File: src/rtl/counter_pkg.sv
// Shared constants and types for the free-running counter.
//   COUNT_WIDTH : default counter width in bits (4)
//   count_t     : counter value type at the default width
package counter_pkg;

  localparam int COUNT_WIDTH = 4;

  typedef logic [COUNT_WIDTH-1:0] count_t;

endpackage : counter_pkg

File: src/rtl/counter_4bit.sv
// Free-running up-counter with synchronous parallel load.
//
// Ports:
//   clk       : single clock, all state changes on its rising edge except reset
//   reset_n   : asynchronous active-low reset, clears count immediately
//   load      : synchronous load enable, active-high, takes priority over counting
//   load_data : value captured into the counter on a rising edge while load is high
//   count     : counter value, driven straight from the register
//
// Priority is reset, then load, then increment. The counter has no enable and
// wraps silently from all-ones back to zero. Reset release is assumed to be
// synchronised upstream, so no synchroniser is included here.
module counter_4bit #(
  parameter int WIDTH = counter_pkg::COUNT_WIDTH
) (
  input  logic             clk,
  input  logic             reset_n,
  input  logic             load,
  input  logic [WIDTH-1:0] load_data,
  output logic [WIDTH-1:0] count
);

  logic [WIDTH-1:0] count_q;

  always_ff @(posedge clk or negedge reset_n) begin
    if (!reset_n) begin
      count_q <= '0;
    end else if (load) begin
      count_q <= load_data;
    end else begin
      // Natural modulo-2^WIDTH wrap; no flag, no stall.
      count_q <= count_q + WIDTH'(1);
    end
  end

  assign count = count_q;

endmodule : counter_4bit

File: config.mk
export PLATFORM = asap7
export DESIGN_NAME = counter_4bit
export DESIGN_NICKNAME = d
export VERILOG_FILES = /design/src/rtl/counter_pkg.sv /design/src/rtl/counter_4bit.sv
export SDC_FILE = /design/constraint.sdc
export NUM_CORES = 1
export LEC_CHECK = 0
export BUFFER_PORTS_ARGS = -buffer_cell BUFx2_ASAP7_75t_R
export CAP_MARGIN = 5
export CELL_PAD_IN_SITES_DETAIL_PLACEMENT = 1
export CELL_PAD_IN_SITES_GLOBAL_PLACEMENT = 1
export CORE_AREA = 2.5 2.5 6.6 6.8
export CORNER = TC
export CTS_CLUSTER_DIAMETER = 20
export DETAILED_ROUTE_END_ITERATION = 10
export DIE_AREA = 0 0 9.1 9.3
export PLACE_DENSITY_LB_ADDON = 0.1
export SLEW_MARGIN = 20
export SYNTH_ARGS = -nofsm -noshare
export SYNTH_HDL_FRONTEND = slang
export SYNTH_SLANG_ARGS = --single-unit
File: constraint.sdc
# times in ps, capacitances in fF
create_clock -name clk -period 330 [get_ports clk]
set_clock_uncertainty 5 [all_clocks]
set_input_delay 49.5 -clock clk [delete_from_list [all_inputs] [get_ports clk]]
set_output_delay 49.5 -clock clk [all_outputs]
set_load 2 [all_outputs]
; ---- After elaboration in Yosys (flattened, before gate mapping)
; Index checks and enable logic that the tools add are counted.
[totals]
regBits = 4
inputBits = 7
output_inout_bits = 4
word_cells = 3
[op_classes]
addsub = 1
n_mux = 1
[op_table]
columns = operator, count
row1 = "4-bit by 1-bit adder with 4-bit output, second input constant", 1
row2 = 4-bit 2-to-1 mux, 1

; ---- Longest topological paths before layout
; Gate-level depths: netlist (run 1).
[depth]
word_depth = 2
depth_mapped = 3
mapped_depth_nobuf = 3

; ---- Least setup slack after synthesis (run 1)
; Ideal clock, no wire load.
[synth_path]
path_type = reg-to-reg
from = register count_q[0], in the netlist count[0]
to = register count_q[3], in the netlist count[3]
setup_time_ps = 8.4
arrival_time_ps = 158.1
required_ps = 316.6
slack_ps = 158.5
path_stages_with_launch = 4
path_buffers = 0
period_less_slack_ps = 171.5
cell_sequence = DFFASRHQNx1 -> OR3x1 -> XNOR2x1 -> AO21x2
[synth_between]
elab_chain_cells = 2
[synth_rtl]
columns = element, line_no
row1 = from (decl), counter_4bit.sv:23  ; logic [WIDTH-1:0] count_q;
row2 = from (signal assigned), counter_4bit.sv:29  ; count_q <= load_data;
row3 = from (signal assigned), counter_4bit.sv:32  ; count_q <= count_q + WIDTH'(1);
row4 = 4-bit by 1-bit adder with 4-bit output, counter_4bit.sv:32
row5 = 4-bit 2-to-1 mux, counter_4bit.sv:28  ; end else if (load) begin
; No other way between the ends.

; ---- Worst setup path after layout (run 1)
[layout_path]
from = register count_q[0], in the netlist count[0]
to = output count[0]
[layout_lines]
columns = element, line_no
row1 = to (decl), counter_4bit.sv:20  ; output logic [WIDTH-1:0] count
; No word-level cell between the ends.

==> results of run 1 <==
## per-layer routing
layer / part of all wire (%) / wire length (um) / vias up
M1: - / - / 94
M2: 34 / 24 / 98
M3: 34 / 24 / 17
M4: 20 / 14 / 6
M5: 10 / 7 / 0
M6: 0 / 0 / 0
M7: 0 / 0 / -
## worst min-delay path by stage
stage / startpoint / to / slack, ps
floorplan: reset_n / count[0]$_DFF_PN0_ / 23
global placement: reset_n / count[3]$_DFF_PN0_ / 40
detailed placement: reset_n / count[3]$_DFF_PN0_ / 40
CTS: reset_n / count[3]$_DFF_PN0_ / 2
global route: reset_n / count[3]$_DFF_PN0_ / 2
finish: reset_n / count[3]$_DFF_PN0_ / 2
## cells in the mapped netlist
| library cell | number |
|---|---|
| INVx1_ASAP7_75t_R | 5 |
| AO21x2_ASAP7_75t_R | 1 |
| XOR2x2_ASAP7_75t_R | 1 |
| XNOR2x1_ASAP7_75t_R | 1 |
| DFFASRHQNx1_ASAP7_75t_R | 4 |
| TIEHIx1_ASAP7_75t_R | 1 |
| OR3x1_ASAP7_75t_R | 1 |
| AND3x1_ASAP7_75t_R | 1 |
| AO21x1_ASAP7_75t_R | 3 |
| AND2x2_ASAP7_75t_R | 3 |
| OAI21x1_ASAP7_75t_R | 1 |
## placed cells by master, fill, tap and decap left out, drive strengths merged
master,synthesis,routed
AND2,3,3
AND3,1,1
AO21,4,4
BUF,0,13
DFFASRHQN,4,4
INV,5,5
OAI21,1,1
OR3,1,1
TIEHI,1,4
XNOR2,1,1
XOR2,1,1
## critical path: stages (launching register included)
cell and delay, ps:
DFFASRHQNx1_ASAP7_75t_R 76, INVx1_ASAP7_75t_R 16, BUFx2_ASAP7_75t_R 23
## through the flow
step | power [mW] | instance area (sq um) | setup WS [ps]
after detailed placement | 0.0283 | 4.77 | 151
after CTS | 0.0428 | 4.99 | 125
final | 0.0423 | 4.99 | 127
after floorplan | 0.0238 | 3.16 | 159
after global routing | 0.0443 | 4.99 | 120
after global placement | 0.0282 | 4.77 | 153
## cell type report
class	instances	area (sq um)	area share (%)
flip-flops and latches	4	1.52	30.4
well taps	30	0.875	17.5
clock buffers	3	0.219	4.39
multi-input cells	12	1.25	25.1
repair buffers	10	0.729	14.6
inverters	5	0.219	4.39
tie cells	4	0.175	3.51
## power by group
| group | internal, mW | total [mW] | switching (mW) |
|---|---|---|---|
| registers | 0.0140 | 0.0159 | 0.00194 |
| logic | 0.00671 | 0.0119 | 0.00514 |
| clock network | 0.00913 | 0.0145 | 0.00541 |
| total | 0.0298 | 0.0423 | 0.0125 |
## cell families (layout without fill, tap and decap cells)
family / after synthesis / in the layout / share of synthesized area [%]
AOI/OAI and AO/OA: 5 / 5 / 15.9
xor gates and xnor gates: 2 / 2 / 11.1
buffers and inverters: 5 / 18 / 7.21
DFF: 4 / 4 / 50.0
other: 1 / 4 / 1.44
and+or+nand+nor: 5 / 5 / 14.4
==> out/metrics.yaml, run 1 <==
max_freq_mhz: 4920
diodes: 0
worstSetupStartpointType: "flop"
yosys_warn_count: 1
finalCritPeriodShare_pct: 61.6
global_route.peak_usage_layer: "M2"
final.min_clock_period_ps: 203
cell_type_with_the_highest_aggregate_area_in_the_netlist: "DFFASRHQNx1_ASAP7_75t_R"
timing_worst_setup_path_type: "flop to primary output"
final_number_of_hold_violating_endpoints: 0
cp-endpoint: "count[0]"
post_cts.repair.setup_buffers: 0
grt_use_m3_pct: 1.47
die_h_um: 9.30
dp.final_hpwl_um: 67.8
max-clock-path-buffers: 2
clock_slew_at_the_register_clock_pins_of_the_worst_setup_and_hold_paths_ps: 10
post_drt_via_cell_ratio: 3.16
setup_viol: 0
worstReg2RegEnd: "count[3]$_DFF_PN0_"
area_delta_synth_final_pct: 64.4
synth_top_cells_by_area: "DFFASRHQNx1_ASAP7_75t_R (50%), AND2x2_ASAP7_75t_R (8.7%), AO21x1_ASAP7_75t_R (8.7%)"
numClockSinks: 4
grt_pass1_wl_um: 111
worst_ir_drop_vdd_uv: 1280
fin_setup_tns_ps: 0
antenna_left: 0
holdCritPathClass: "input port to asynchronous set/reset pin"
worst_slew_pin_tran_ps: 54.1
startpoint: "count[0]$_DFF_PN0_"
fill_cells: 109
mappedNetlistArea_sq_um: 3.03
drt_iter0_drc: 1
synth.distinct_cells: 11
grt_start_max_net_pins: 6
path_max_fanout: 5
drc_errors: 0
grtUsagem2_pct: 1.88
num_vias: 215
floorplan.initialDensity_pct: 18.5
synth_top_cell_area_share_pct: 50.0
core.rowCount: 15
placedCellCount: 65
ff2ff_path_depth: 3
power_density_nw_per_um2: 8480
detailedRoute.firstPassIterationCount: 2
synth.avg_cell_area_sq_um: 0.138
drive_above_1_share_pct: 47.4
ff2ff_setup_slack_ps: 151
routabilityCongestion: 0.432
worstSetupEndpointType: "primary output"
grt_pass1_vias: 203
drt_wl_total_um: 70
ctsHoldBuffers: 0
whs_ps: 2.45
die_area_sq_um: 84.6
nNetsFinal: 47
final_cells: 68
finalCoreUtilization_pct: 30.4
final_max_slew_viol_count: 0
cts_tree: "done"
cts.root.buffer_cell: "BUFx2_ASAP7_75t_R"
globalRoute.totalOverflow: 0
place.port_buffers: 10
cp_data_required_time_ps: 276
post_cts.resized_instances: 0
floorplan.core_area_sq_um: 16.4
clock_latency_ps: 33
p_leak_nw: 2.75
worst_ep_arrival_time_ps: 149
outcome: "complete, no violations"
synth.yosys.seq_area_share_pct: 50.0
worst_r2r_startpoint: "count[0]$_DFF_PN0_"
detail_route.wl_per_cell_um: 1.03
groute.usage.overall_pct: 1.20
clock_buffer_count_from_cts: 3
largest_reg_flops: 4
die-width_um: 9.10
h-tree-depth: 1
timing.max_slew.rel_slack_pct: 83.1
grt.m4_usage_pct: 1.34
post_synth_inst_count: 22
ys_ff_latch: 4
max-cap-violations: 0
grt_setup_unrepaired: "no"
floorplan.io_pins: 11
Note: power is estimated with default switching activity, not from simulation.
==> inputs of run 2 (changes only) <==
- clock period: 330 -> 190 ps (I/O delays scaled with it)
==> out/metrics.yaml, run 2 (synthesis gave the netlist of run 1 again) <==
outcome: "complete, no violations"
drt_iter0_drc: 0
m4_wirelength_um: 17
m3_wirelength_um: 30
detailed_place.area_sq_um: 5.03
h-tree-depth: 1
setup_viol: 0
die_h_um: 9.30
grt_start_max_net_pins: 6
diodes: 0
cp_data_required_time_ps: 157
floorplan.core_area_sq_um: 16.4
cts.root.buffer_cell: "BUFx2_ASAP7_75t_R"
routabilityCongestion: 0.436
groute.usage.overall_pct: 1.33
finalCritPeriodShare_pct: 96.1
final.min_clock_period_ps: 183
floorplan.initialDensity_pct: 18.5
area_delta_synth_final_pct: 82.7
fin_setup_tns_ps: 0
die-width_um: 9.10
core.rowCount: 15
power_density_nw_per_um2: 14300
numClockSinks: 4
clock_buffer_count_from_cts: 3
max-clock-path-buffers: 2
antenna_left: 0
drt-m2-wl_um: 21
post_cts.resized_instances: 0
drive_above_1_share_pct: 54.5
pwr-share-comb_pct: 34.1
final_number_of_hold_violating_endpoints: 0
detail_route.wl_per_cell_um: 1.04
worst_ir_drop_vdd_uv: 1900
postLayoutSetupSlackWorst_ps: 7.44
clock_latency_ps: 34
clock_slew_at_the_register_clock_pins_of_the_worst_setup_and_hold_paths_ps: 10
worst_slew_pin_tran_ps: 44.2
final_cell_area_sq_um: 5.54
p_clk_share_pct: 32.4
placedCellCount: 68
final_cells: 74
dr.max_layer_used: "M5"
max-cap-violations: 0
timing_worst_setup_path_type: "flop to primary output"
detailedRoute.firstPassIterationCount: 1
cts_tree: "done"
globalRoute.totalOverflow: 0
internal_power_mw: 0.0559
worstSetupStartpointType: "flop"
grt_pass1_vias: 274
fill_cells: 113
layout.cells.most_common_list: "BUFx2_ASAP7_75t_R (15), INVx1_ASAP7_75t_R (5), DFFASRHQNx1_ASAP7_75t_R (4), TIEHIx1_ASAP7_75t_R (4)"
dp_slack_ps: 24.3
dp.final_hpwl_um: 72.1
num_vias: 262
layout_commonest_cell: "BUFx2_ASAP7_75t_R"
floorplan.io_pins: 11
p_leak_nw: 3.40
post_drt_via_cell_ratio: 3.54
final_max_slew_viol_count: 0
nNetsFinal: 53
worstSetupEndpointType: "primary output"
timing.max_slew.rel_slack_pct: 86.2
total_power_mw: 0.0791
drt_wl_total_um: 77
netSwitchingPower_mw: 0.0231
worst_ep_arrival_time_ps: 149
grt_pass1_wl_um: 120
die_area_sq_um: 84.6
max_freq_mhz: 5480
grt_setup_unrepaired: "no"
largest_reg_flops: 4
seqPwrFrac_pct: 33.5
switching_share_pct: 29.3
place.port_buffers: 10
drc_errors: 0
holdCritPathClass: "input port to flop"
path_max_fanout: 3
==> run 2: cell count changes in the layout (fill, tap and decap cells not counted) <==
cell                change
BUFx3_ASAP7_75t_R       +3
BUFx6f_ASAP7_75t_R      +1
BUFx2_ASAP7_75t_R       +2
==> run 2: worst paths after layout <==
kind | depth (start not counted) | from | slack (ps) | to
min in group asynchronous | 3 | reset_n | 12 | count[3]$_DFF_PN0_
max | 3 | count[0]$_DFF_PN0_ | 7 | count[0]
max in group asynchronous | 3 | reset_n | 152 | count[0]$_DFF_PN0_
max reg2reg | 5 | count[0]$_DFF_PN0_ | 10 | count[2]$_DFF_PN0_
min reg2reg | 2 | count[0]$_DFF_PN0_ | 82 | count[0]$_DFF_PN0_
min | 2 | load_data[2] | 12 | count[2]$_DFF_PN0_
==> run 2: worst max-delay path: stages (launching register included) <==
cell and delay [ps]:
DFFASRHQNx1_ASAP7_75t_R 59, BUFx3_ASAP7_75t_R 26, INVx1_ASAP7_75t_R 9, BUFx2_ASAP7_75t_R 20
==> run 2: cell type report <==
type                       instances  area (sq um)  area share (%)
sequential                         4          1.52            27.4
timing repair buffer              16          1.28            23.2
inverter                           5         0.219            3.95
clock buffer                       3         0.219            3.95
multi-input combinational         12          1.25            22.6
tie                                4         0.175            3.16
tap                               30         0.875            15.8
==> run 2: through the flow <==
step / hold slack [ps] / util, %
after floorplan: 2.34 / -
after global placement: 18.7 / 30.7
after detailed placement: 18.8 / 30.7
after CTS: 11.2 / 32.9
after global routing: 9.76 / 33.8
final: 11.6 / 33.8
==> run 2: power groups by stage <==
stage                     clock [mW]  combinational (mW)  sequential [mW]
after global placement             0              0.0262           0.0264
after global routing          0.0283              0.0286           0.0267
final                         0.0256              0.0269           0.0265
after detailed placement           0              0.0262           0.0264
after CTS                     0.0263              0.0270           0.0261
after floorplan                    0              0.0137           0.0276
==> run 2: timing repair <==
item / in CTS / in global routing
setup buffers: 0 / 2
hold buffers: 2 / 0
endpoints found under the setup margin: 0 / 2
endpoints found under the hold margin: 4 / 0
==> run 2: metal layers <==
metal / vias up / global-route usage [%]
M1: 106 / -
M2: 135 / 1.49
M3: 14 / 2.04
M4: 7 / 1.49
M5: 0 / 1.82
M6: 0 / 0
M7: - / 0
